--- src/rtl/multicycle_controller.sv ---
// ---------------------------------------------------------------------------
// MulticycleController (module multicycle_controller)
//
// Control FSM for the multi-cycle 6-bit-opcode CPU. It walks every
// instruction through FETCH -> DECODE -> EXEC -> (MEM) -> (WB) and handshakes
// with instruction and data memories that may insert wait states. A local
// copy of the opcode is captured on the same edge the datapath IR loads, so
// decode and execute outputs can be derived from it.
//
// Ports
//   clk_i            clock, every state change on the rising edge
//   rst_ni           synchronous reset, active low; forces all outputs to 0
//   instr_i          opcode bits from imem read data
//   imem_ack_i       imem data valid / transfer done
//   dmem_ack_i       dmem transfer done
//   flag_z_i         registered ALU zero flag
//   flag_c_i         registered ALU carry flag
//   imem_req_o       instruction fetch request
//   dmem_req_o       data memory request
//   dmem_we_o        1 = store, meaningful while dmem_req_o is high
//   ir_en_o          load IR (imem_req_o & imem_ack_i)
//   pc_en_o          update PC this cycle
//   pc_sel_o         00 PC+1, 01 PC+offset, 10 constant target
//   alu_op_o         ALU function, always the low IR bits
//   alu_src_const_o  0 = register operand B, 1 = immediate
//   flags_en_o       latch ALU flags
//   rf_we_o          register file write enable
//   rf_wsel_o        0 = ALU result, 1 = memory data
//   halted_o         in HALT state
//   error_o          in ERROR state (sticky until reset)
// ---------------------------------------------------------------------------
module multicycle_controller #(
   parameter int ALU_OP_W    = 3,
   parameter int MEM_TIMEOUT = 16,
   parameter int CNT_W       = 5
) (
   input  logic                clk_i,
   input  logic                rst_ni,
   input  logic [5:0]          instr_i,
   input  logic                imem_ack_i,
   input  logic                dmem_ack_i,
   input  logic                flag_z_i,
   input  logic                flag_c_i,
   output logic                imem_req_o,
   output logic                dmem_req_o,
   output logic                dmem_we_o,
   output logic                ir_en_o,
   output logic                pc_en_o,
   output logic [1:0]          pc_sel_o,
   output logic [ALU_OP_W-1:0] alu_op_o,
   output logic                alu_src_const_o,
   output logic                flags_en_o,
   output logic                rf_we_o,
   output logic                rf_wsel_o,
   output logic                halted_o,
   output logic                error_o
);

   typedef enum logic [2:0] {
      StFetch,
      StDecode,
      StExec,
      StMem,
      StWb,
      StHalt,
      StError
   } state_e;

   state_e           state_q, state_d;
   logic [5:0]       ir_q, ir_d;
   logic [CNT_W-1:0] waitCnt_q, waitCnt_d;

   logic isR, isI, isMem, isLdm, isStm, isJcond, isJmp, isHalt, isIllegal;
   logic jcondTaken;
   logic waitLimit;

   // Opcode classes decoded from the captured IR copy. Anything that matches
   // none of the legal classes (bad MEM function codes, 1101xx, 1110xx and
   // 1111xx other than all-ones) is treated as illegal.
   assign isR       = (ir_q[5:4] == 2'b00);
   assign isI       = (ir_q[5:4] == 2'b01);
   assign isMem     = (ir_q[5:3] == 3'b100);
   assign isLdm     = isMem && (ir_q[2:0] == 3'b000);
   assign isStm     = isMem && (ir_q[2:0] == 3'b001);
   assign isJcond   = (ir_q[5:3] == 3'b101);
   assign isJmp     = (ir_q[5:2] == 4'b1100);
   assign isHalt    = (ir_q == 6'b111111);
   assign isIllegal = !(isR || isI || isLdm || isStm || isJcond || isJmp || isHalt);

   // The wait that would bring the counter up to MEM_TIMEOUT without an ack
   // is the last one tolerated; an ack in that same cycle still completes.
   assign waitLimit = (waitCnt_q == CNT_W'(MEM_TIMEOUT - 1));

   // Branch condition for JZ/JNZ/JC/JNC, evaluated on the flags seen in EXEC.
   always_comb begin
      jcondTaken = 1'b0;
      case (ir_q[2:1])
         2'b00:   jcondTaken = flag_z_i;
         2'b01:   jcondTaken = !flag_z_i;
         2'b10:   jcondTaken = flag_c_i;
         default: jcondTaken = !flag_c_i;
      endcase
   end

   // State, IR copy and wait counter. The IR copy follows the datapath IR,
   // loading whenever a fetch is acknowledged.
   always_ff @(posedge clk_i) begin
      if (!rst_ni) begin
         state_q   <= StFetch;
         ir_q      <= '0;
         waitCnt_q <= '0;
      end else begin
         state_q   <= state_d;
         ir_q      <= ir_d;
         waitCnt_q <= waitCnt_d;
      end
   end

   // Next-state logic. The wait counter only survives while a request is
   // pending without ack; every other cycle clears it, so it is always zero
   // on entry to FETCH or MEM.
   always_comb begin
      state_d   = state_q;
      waitCnt_d = '0;
      ir_d      = ir_q;
      case (state_q)
         StFetch: begin
            if (imem_ack_i) begin
               ir_d    = instr_i;
               state_d = StDecode;
            end else if (waitLimit) begin
               state_d = StError;
            end else begin
               waitCnt_d = waitCnt_q + CNT_W'(1);
            end
         end
         StDecode: begin
            if (isIllegal) begin
               state_d = StError;
            end else if (isHalt) begin
               state_d = StHalt;
            end else begin
               state_d = StExec;
            end
         end
         StExec: begin
            if (isR || isI) begin
               state_d = StWb;
            end else if (isMem) begin
               state_d = StMem;
            end else begin
               state_d = StFetch;
            end
         end
         StMem: begin
            if (dmem_ack_i) begin
               state_d = isLdm ? StWb : StFetch;
            end else if (waitLimit) begin
               state_d = StError;
            end else begin
               waitCnt_d = waitCnt_q + CNT_W'(1);
            end
         end
         StWb:    state_d = StFetch;
         StHalt:  state_d = StHalt;
         StError: state_d = StError;
         default: state_d = StFetch;
      endcase
   end

   // Output decode from state and IR. Everything is held at zero while reset
   // is asserted so a request in flight drops in the reset cycle itself.
   // ir_en and the STM completion PC update are the only ack-dependent terms.
   always_comb begin
      imem_req_o      = 1'b0;
      dmem_req_o      = 1'b0;
      dmem_we_o       = 1'b0;
      ir_en_o         = 1'b0;
      pc_en_o         = 1'b0;
      pc_sel_o        = 2'b00;
      alu_op_o        = '0;
      alu_src_const_o = 1'b0;
      flags_en_o      = 1'b0;
      rf_we_o         = 1'b0;
      rf_wsel_o       = 1'b0;
      halted_o        = 1'b0;
      error_o         = 1'b0;
      if (rst_ni) begin
         alu_op_o = ir_q[ALU_OP_W-1:0];
         case (state_q)
            StFetch: begin
               imem_req_o = 1'b1;
               ir_en_o    = imem_ack_i;
            end
            StExec: begin
               alu_src_const_o = isI || isMem;
               flags_en_o      = isR || isI;
               if (isJmp) begin
                  pc_en_o  = 1'b1;
                  pc_sel_o = 2'b10;
               end else if (isJcond) begin
                  pc_en_o  = 1'b1;
                  pc_sel_o = jcondTaken ? 2'b01 : 2'b00;
               end
            end
            StMem: begin
               dmem_req_o = 1'b1;
               dmem_we_o  = isStm;
               pc_en_o    = isStm && dmem_ack_i;
            end
            StWb: begin
               rf_we_o   = 1'b1;
               rf_wsel_o = isLdm;
               pc_en_o   = 1'b1;
            end
            StHalt:  halted_o = 1'b1;
            StError: error_o  = 1'b1;
            default: ;
         endcase
      end
   end

endmodule

--- config.mk ---
export PLATFORM = asap7
export DESIGN_NAME = multicycle_controller
export DESIGN_NICKNAME = d
export VERILOG_FILES = /design/src/rtl/multicycle_controller.sv
export SDC_FILE = /design/constraint.sdc
export NUM_CORES = 1
export LEC_CHECK = 0
export BUFFER_PORTS_ARGS = -buffer_cell BUFx2_ASAP7_75t_R
export CAP_MARGIN = 10
export CELL_PAD_IN_SITES_DETAIL_PLACEMENT = 0
export CELL_PAD_IN_SITES_GLOBAL_PLACEMENT = 2
export CORE_UTILIZATION = 30
export CORNER = TC
export DETAILED_ROUTE_END_ITERATION = 12
export GPL_ROUTABILITY_DRIVEN = 1
export PLACE_DENSITY = 0.86
export SETUP_SLACK_MARGIN = 10.0
export SLEW_MARGIN = 25
export SYNTH_ARGS = -nofsm -noshare
export SYNTH_HDL_FRONTEND = slang
export SYNTH_SLANG_ARGS = --single-unit
--- constraint.sdc ---
# times in ps, capacitances in fF
create_clock -name clk_i -period 240 [get_ports clk_i]
set_input_delay 12 -clock clk_i [delete_from_list [all_inputs] [get_ports clk_i]]
set_output_delay 12 -clock clk_i [all_outputs]
set_load 2 [all_outputs]
==> impl_metrics.toml, run 1 <==
[clock_network]
cts-root-buf = "BUFx2"
clkSinkCount = 14
cts_tree = "done"
clock_path_buffers = 2
cts_max_level = 1
numCtsBuffers = 3
clk_pin_slew_ps = 27
clk_latency_ps = 44

[critical_path]
crit_family = "simple AND/OR/NAND/NOR gates"
crit_chain = "BUFx3 > AND5x1 > AND3x2 > AO221x1 > BUFx2"
worstReg2RegStart = "ir_q[2]$_SDFFE_PN0P_"
r2r.worst_path.cells = 6
reg2reg_slack_ps = -17
cp.arrival_ps = 252
crit_fanout = 3
critPathLaunchType = "register"
reg2reg_to = "state_q[1]$_SDFF_PN0_"
cp.buffers_inverters = 2
worst-endpoint-required_ps = 228
criticalPathCategory = "register to output pin"
cp_slowest_cell = "DFFHQNx1"
cp_slowest_stage_delay_ps = 60
worstSetupEndpointType = "output pin"

[timing]
setup_slack_ps = -24.4
rsz0062_at_grt = "true"
finalCriticalPeriod_ps = 264
period_share_pct = 110
tightest_slew_ps = 54.2
max_freq_mhz = 3780
clock_skew_ps = 2.77
hold_viol = 0
setup_tns_ps = -144
slew_viol_final = 0
max-slew-margin-rel_pct = 83.1
hold_ws_ps = 6.74
setup_viol = 9

[outcome]
failed_checks = "setup timing"
status = "complete, but fails checks"

[worst_hold_path]
min_from = "instr_i[1]"
hold_depth = 3
hold_class = "input port to register"
hold_end = "ir_q[1]$_SDFFE_PN0P_"

[power]
p_per_area_nw_per_um2 = 12300
p_leak_nw = 21.9
vdd_ir_drop_max_v = 0.00197

[synth]
seq_area_frac_synth_pct = 31.3
synth_compound_area_share_pct = 17.3
yosys.area.top_type = "DFFHQNx1"
syn_avg_cell_area_um2 = 0.119
synth_ff_type = "DFFHQNx1"
synth_xor_area_share_pct = 2.46
ys_ff_latch = 14
synthAdderAreaFrac_pct = 0
synth_comb_area_leader = "simple AND/OR/NAND/NOR gates"
syn_area_um2 = 13.1
yosys-top-cells-area = "DFFHQNx1 (31%), AND2x2 (8.7%), AND4x1 (8.6%), AND3x1 (6.0%), INVx1 (4.7%)"
yosys_warnings = 1
async_reset_ff_share_pct = 0
synth.top_cell.area_share_pct = 31.3
yosys.area_share.simple_pct = 41.9
synth_nets = 122
synthCells = 110
synth.distinct_cells = 28

[global_route]
overflow = 0
grt_pass1_vias = 1183
grt_max_degree = 17
top_usage_layer = "M2"
gr-usage-all-layers_pct = 5.54
grt_use_m3_pct = 11.0
use_m2_pct = 11.7
grtUsagem4_pct = 1.81
grt_pass1_wl_um = 536

[final_layout]
layout_commonest_cell = "BUFx3"
fin_cells = 219
layout_common_cells = "BUFx3 (34), BUFx2 (24), INVx1 (12), DFFHQNx1 (12)"
nets = 184
diodes = 0
area.growth.synth_to_final_pct = 54.9
drive_gt1_share_pct = 61.4

[place]
numPlacedInstances = 193
portBuffers = 27
place_congestion = 0.486
dp_hpwl_um = 248
pre_cts_ws_ps = 4.48

[floorplanning]
coreArea_um2 = 42.3
die_w_um = 8.60
rows = 24
die_h_um = 8.60
start_util_pct = 30.9
die-area_um2 = 73.9
io_pins = 28

[route]
vias = 1271
first_iter_violations = 38
wirelength_um = 343
ant_nets = 0
viasPerCell = 5.80
firstDrtPassIters = 2
remaining_drc_errors = 0
post_drt_wl_per_cell_um = 1.57

[flow_run]
drv_cap = 0
-- Yosys cell counts (2+ instances only) --
cell type / count
OR4x1: 5
INVx1: 14
AO21x1: 4
BUFx2: 2
DFFHQNx1: 14
BUFx3: 2
OR2x2: 4
AND2x2: 13
OR3x1: 4
AND3x1: 9
AND4x1: 11
NAND2x1: 6
OA211x2: 5
OA22x2: 3
-- layer usage --
layer	wire (um)	vias up	part of all wire [%]
M7	0	-	0
M6	0	0	0
M5	16	0	4.7
M4	24	21	7.0
M3	177	75	52
M2	124	659	36
M1	-	516	-
-- power breakdown --
group | total [W] | internal (W) | leakage [nW] | switching (W)
clock | 0.0000442 | 0.0000204 | 0.341 | 0.0000238
combinational | 0.000115 | 0.0000663 | 18.3 | 0.0000485
sequential | 0.0000908 | 0.0000820 | 3.24 | 0.00000879
total | 0.000250 | 0.000169 | 21.9 | 0.0000811
-- worst reg2reg max path, delay by kind of cell (launching register included) --
family          cells  stage delay [ps]
simple gates        4              119
compound gates      1               35
flops               1               72
buf+inv             1               29
-- timing repair --
item	CTS	global route
setup buffers	11	10
setup endpoints to repair	12	24
hold buffers	3	0
pin swaps	9	19
resized for setup	20	8
endpoints found under the hold margin	3	0
-- worst max path at each step --
stage / from / to / slack, ps / depth (start not counted)
2_1_floorplan: ir_q[4]$_SDFFE_PN0P_ / state_q[1]$_SDFF_PN0_ / 11 / 5
3_3_place_gp: state_q[1]$_SDFF_PN0_ / pc_sel_o[0] / 7 / 5
3_5_place_dp: ir_q[2]$_SDFFE_PN0P_ / state_q[1]$_SDFF_PN0_ / 4 / 5
4_1_cts: ir_q[2]$_SDFFE_PN0P_ / pc_sel_o[0] / -25 / 5
5_1_grt: ir_q[4]$_SDFFE_PN0P_ / pc_en_o / -31 / 5
6_report: ir_q[4]$_SDFFE_PN0P_ / pc_en_o / -24 / 5
-- per-stage QoR --
step / total power (W) / instance area (um^2) / utilization [%]
detailed placement: 0.000180 / 17.2 / 40.7
global route: 0.000258 / 20.2 / 47.8
CTS: 0.000241 / 19.4 / 45.8
global placement: 0.000180 / 17.2 / 40.7
finish: 0.000250 / 20.2 / 47.8
floorplan: 0.000155 / 13.1 / -
-- area by class of cell --
class                           count  area (um^2)
Clock buffer                        4        0.335
Fill cell                         227         22.1
Inverter                           14        0.642
Multi-Input combinational cell     78         8.37
Sequential cell                    14         4.11
Tap cell                           48         1.40
Timing Repair Buffer               61         5.38
-- sequential cells by signal (all words and copies together) (netlist names) --
| name | count |
|---|---|
| state_q | 3 |
| waitCnt_q | 5 |
| ir_q | 6 |
-- kinds of logic after synthesis --
| group | after synthesis |
|---|---|
| compound gates | 18 |
| xor+xnor | 2 |
| buf+inv | 18 |
| simple gates | 58 |
| flops | 14 |
(Power assumes the default switching activity.)
==> run 2: changes to the inputs <==
Settings changed: ABC_AREA set to 1, PLACE_DENSITY 0.86 to 0.85.
Clock period 240 ps to 230 ps, I/O delays scaled along.
==> impl_metrics.toml, run 2 <==
[place]
pre_cts_ws_ps = 0.842
place_congestion = 0.509
portBuffers = 27
dp_hpwl_um = 261
postPlaceCellArea_um2 = 20.6
numPlacedInstances = 222

[worst_hold_path]
hold_depth = 4
hold_class = "input port to register"

[global_route]
grt_max_degree = 11
overflow = 0
grt_pass1_vias = 1350
gr-usage-all-layers_pct = 4.98
grt_pass1_wl_um = 574

[outcome]
failed_checks = "setup timing"
status = "complete, but fails checks"

[clock_network]
clkSinkCount = 14
clock_path_buffers = 2
clk_latency_ps = 43
clk_pin_slew_ps = 28
cts_max_level = 1
cts-root-buf = "BUFx2"
numCtsBuffers = 3
cts_tree = "done"

[synth]
synth_common_cells = "NOR2x1 (22), NAND2x1 (17), DFFHQNx1 (14)"
seq_area_frac_synth_pct = 23.8
synth.distinct_cells = 29
synthMostInstantiatedCell = "NOR2x1"
async_reset_ff_share_pct = 0
yosys-top-cells-area = "DFFHQNx1 (24%), NOR2x1 (11%), NAND2x1 (8.7%), AND2x4 (6.8%), AOI21x1 (6.1%)"
syn_area_um2 = 17.1
syn_avg_cell_area_um2 = 0.124
ys_ff_latch = 14
synthCells = 138
synth_nets = 150
synth_ff_type = "DFFHQNx1"
yosys.area.top_type = "DFFHQNx1"
yosys_warnings = 1
synth.top_cell.area_share_pct = 23.8

[critical_path]
cp.arrival_ps = 246
worst-endpoint-required_ps = 219
worstSetupEndpointType = "output pin"
r2r.worst_path.cells = 9
critPathLaunchType = "register"
criticalPathCategory = "register to output pin"
crit_fanout = 4

[final_layout]
design_area_um2 = 24.8
top_regs = "ir_q x6, waitCnt_q x5, state_q x3"
fin_cells = 259
regMostFlops = "ir_q"
fillers = 282
largest_reg_flops = 6
area.growth.synth_to_final_pct = 44.8
layout_common_cells = "BUFx3 (36), BUFx2 (26), NOR2x1 (21)"
diodes = 0
drive_gt1_share_pct = 57.1
layout_commonest_cell = "BUFx3"
nets = 218

[floorplanning]
coreArea_um2 = 54.7
io_pins = 28
start_util_pct = 31.3
rows = 27
die-area_um2 = 91.3
die_w_um = 9.56
die_h_um = 9.56

[timing]
max_freq_mhz = 3880
period_share_pct = 112
max-slew-margin-rel_pct = 83.8
setup_tns_ps = -115
clock_skew_ps = 3.60
hold_ws_ps = 3.26
setup_viol = 9
finalCriticalPeriod_ps = 258
slew_viol_final = 0
setup_slack_ps = -27.9
hold_viol = 0
rsz0062_at_grt = "true"
tightest_slew_ps = 51.8

[power]
p_leak_nw = 26.4
vdd_ir_drop_max_v = 0.00255
p_per_area_nw_per_um2 = 11900

[route]
firstDrtPassIters = 2
post_drt_wl_per_cell_um = 1.34
wirelength_um = 346
first_iter_violations = 8
viasPerCell = 5.09
vias = 1319
ant_nets = 0
remaining_drc_errors = 0

[flow_run]
drv_cap = 0
-- run 2: changes by cell type in the layout (fill, tap and decap cells not counted), sizes merged, moves of 9 or more --
cell / delta
BUF: +9
NAND2: +12
AOI21: +9
NOR2: +25
AND4: -10
-- run 2: per-layer routing --
metal	track usage (%)	routed length (um)	part of all wire, %	vias up
M7	0	0	0	-
M2	10.9	142	41	690
M5	1.82	11	3.2	0
M4	1.61	24	6.9	16
M3	9.88	166	48	47
M1	-	-	-	566
M6	0	0	0	0
-- run 2: worst paths after layout --
path / from / to / slack (ps)
max: ir_q[5]$_SDFFE_PN0P_ / pc_en_o / -28
min: instr_i[5] / ir_q[5]$_SDFFE_PN0P_ / 3
max reg2reg: ir_q[2]$_SDFFE_PN0P_ / state_q[2]$_SDFF_PN0_ / -0.1
min reg2reg: waitCnt_q[0]$_SDFF_PN0_ / waitCnt_q[0]$_SDFF_PN0_ / 70
-- run 2: final cells by class --
| cell class | count | area, um^2 | share of cell area, % |
|---|---|---|---|
| clock buffer | 4 | 0.335 | 1.35 |
| inverter | 19 | 1.08 | 4.35 |
| multi-input combinational | 98 | 11.3 | 45.4 |
| sequential | 14 | 4.11 | 16.6 |
| tap | 54 | 1.57 | 6.35 |
| timing repair buffer | 70 | 6.43 | 25.9 |
-- run 2: what timing repair did --
item	CTS	global route
hold endpoints to repair	6	0
pin swaps	15	9
hold buffers	6	0
setup buffers	18	11
cloned	0	1
resized for setup	26	10
setup endpoints to repair	21	24
-- run 2: logic make-up (layout without fill, tap and decap cells) --
group | count (synthesis) | in the layout | synth area share (%)
compound gates | 24 | 24 | 15.9
simple gates | 70 | 70 | 44.4
flops | 14 | 14 | 23.8
buf+inv | 26 | 93 | 12.1
xor+xnor | 4 | 4 | 3.74
-- run 2: worst max-delay path: stages (launching register included) --
cell	delay, ps
DFFHQNx1	70
NOR2x1	25
NAND3x1	22
INVx1	14
NAND2x1	16
INVx2	9
OR3x1	27
BUFx3	20
-- run 2: power by group --
group,switching (W),internal (W),leakage (nW)
logic,0.0000705,0.0000844,22.8
registers,0.0000106,0.0000854,3.23
clock network,0.0000237,0.0000213,0.341
total,0.000105,0.000191,26.4
-- run 2: stage by stage --
stage / utilization [%] / power [W]
after floorplan: - / 0.000191
after global placement: 37.6 / 0.000205
after detailed placement: 37.6 / 0.000206
after CTS: 43.4 / 0.000278
after global routing: 45.3 / 0.000306
final: 45.3 / 0.000296
==> run 3: changes to the inputs <==
Settings changed: CORE_ASPECT_RATIO set to 1.1, CORE_MARGIN set to 1.2, CORE_UTILIZATION 30 to 31, PLACE_DENSITY 0.85 to 0.87.
==> impl_metrics.toml, run 3 (synthesis results as in run 2) <==
[worst_hold_path]
hold_class = "input port to register"
min_from = "instr_i[4]"
hold_end = "ir_q[4]$_SDFFE_PN0P_"
hold_depth = 4

[route]
wirelength_um = 335
first_iter_violations = 13
post_drt_wl_per_cell_um = 1.26
remaining_drc_errors = 0
ant_nets = 0
vias = 1324
viasPerCell = 5.00
firstDrtPassIters = 2

[floorplanning]
die_h_um = 10.2
die-area_um2 = 96.7
rows = 28
die_w_um = 9.49
coreArea_um2 = 53.1
io_pins = 28
start_util_pct = 32.3

[power]
power.total_w = 0.000297
p_per_area_nw_per_um2 = 11600
p_leak_nw = 28.7
vdd_ir_drop_max_v = 0.00245

[final_layout]
diodes = 0
layout_common_cells = "BUFx3 (34), BUFx2 (24), NOR2x1 (20)"
top_regs = "ir_q x6, waitCnt_q x5, state_q x3"
area.growth.synth_to_final_pct = 49.9
regMostFlops = "ir_q"
design_area_um2 = 25.7
drive_gt1_share_pct = 57.9
fin_cells = 265
nets = 222
largest_reg_flops = 6
layout_commonest_cell = "BUFx3"

[global_route]
grt_max_degree = 11
grt_pass1_wl_um = 556
overflow = 0
grt_pass1_vias = 1335
gr-usage-all-layers_pct = 4.53

[clock_network]
clock_path_buffers = 2
clkSinkCount = 14
clk_latency_ps = 43
cts_max_level = 1
cts_tree = "done"
cts-root-buf = "BUFx2"
clk_pin_slew_ps = 27
numCtsBuffers = 3

[timing]
clock_skew_ps = 2.68
tightest_slew_ps = 54.1
period_share_pct = 113
rsz0062_at_grt = "true"
max-slew-margin-rel_pct = 83.1
hold_viol = 0
setup_viol = 10
setup_slack_ps = -28.8
setup_tns_ps = -138
slew_viol_final = 0
max_freq_mhz = 3860
finalCriticalPeriod_ps = 259

[critical_path]
r2r.worst_path.cells = 9
worstReg2RegStart = "state_q[2]$_SDFF_PN0_"
worst-endpoint-required_ps = 219
reg2reg_slack_ps = -5
criticalPathCategory = "register to output pin"
crit_fanout = 4
reg2reg_to = "state_q[0]$_SDFF_PN0_"
critPathLaunchType = "register"
cp.arrival_ps = 247
worstSetupEndpointType = "output pin"

[outcome]
failed_checks = "setup timing"
status = "complete, but fails checks"

[place]
postPlaceCellArea_um2 = 20.5
pre_cts_ws_ps = 6.63
place_congestion = 0.483
portBuffers = 27
numPlacedInstances = 222
dp_hpwl_um = 263

[flow_run]
drv_cap = 0
## run 3: cell count changes in the layout (fill, tap and decap cells not counted), sizes merged
cell  before  now
BUF       74   78
## run 3: layout make-up
class	instances	area [um^2]
fillers	265	27.4
multi-input cells	98	11.2
repair buffers	74	7.28
flip-flops and latches	14	4.13
well taps	56	1.63
inverters	19	1.08
clock buffers	4	0.335
## run 3: per-layer routing
layer | track usage, % | vias up | routed length [um]
M1 | - | 573 | -
M2 | 8.27 | 689 | 120
M3 | 9.95 | 45 | 177
M4 | 2.14 | 17 | 23
M5 | 1.52 | 0 | 13
M6 | 0 | 0 | 0
M7 | 0 | - | 0
## run 3: what timing repair did
action,in CTS,in global routing
setup endpoints to repair,17,27
setup buffers,22,11
resized for setup,30,16
endpoints found under the hold margin,6,0
hold buffers,7,0
pin swaps,21,9
cloned,0,1
## run 3: worst max-delay path by stage
stage          cells after the start                      end                   from
4_1_cts                            7                  pc_en_o   ir_q[5]$_SDFFE_PN0P_
6_report                           7                  pc_en_o   ir_q[5]$_SDFFE_PN0P_
5_1_grt                            7                  pc_en_o   ir_q[5]$_SDFFE_PN0P_
3_3_place_gp                       6                  pc_en_o   ir_q[2]$_SDFFE_PN0P_
3_5_place_dp                       7                  pc_en_o  state_q[1]$_SDFF_PN0_
2_1_floorplan                      6  waitCnt_q[0]$_SDFF_PN0_  state_q[1]$_SDFF_PN0_
## run 3: where the power goes
part,total [W],switching [W],internal (W)
Sequential,0.0000968,0.0000112,0.0000856
Combinational,0.000155,0.0000699,0.0000848
Clock,0.0000457,0.0000244,0.0000213
Total,0.000297,0.000105,0.000192
## run 3: worst max-delay path: stages (launching register included)
cell and delay [ps]:
DFFHQNx1 70, INVx2 19, NAND3x2 20, NOR2x1 16, NAND2x1 18, NOR2x1 13
OR3x1 28, BUFx3 20
## run 3: stage by stage
stage,utilization (%),hold WS (ps)
after floorplan,-,17.7
after global placement,38.7,36.5
after global routing,48.4,0.0606
after detailed placement,38.7,37.3
after CTS,45.8,1.18
final,48.4,1.38
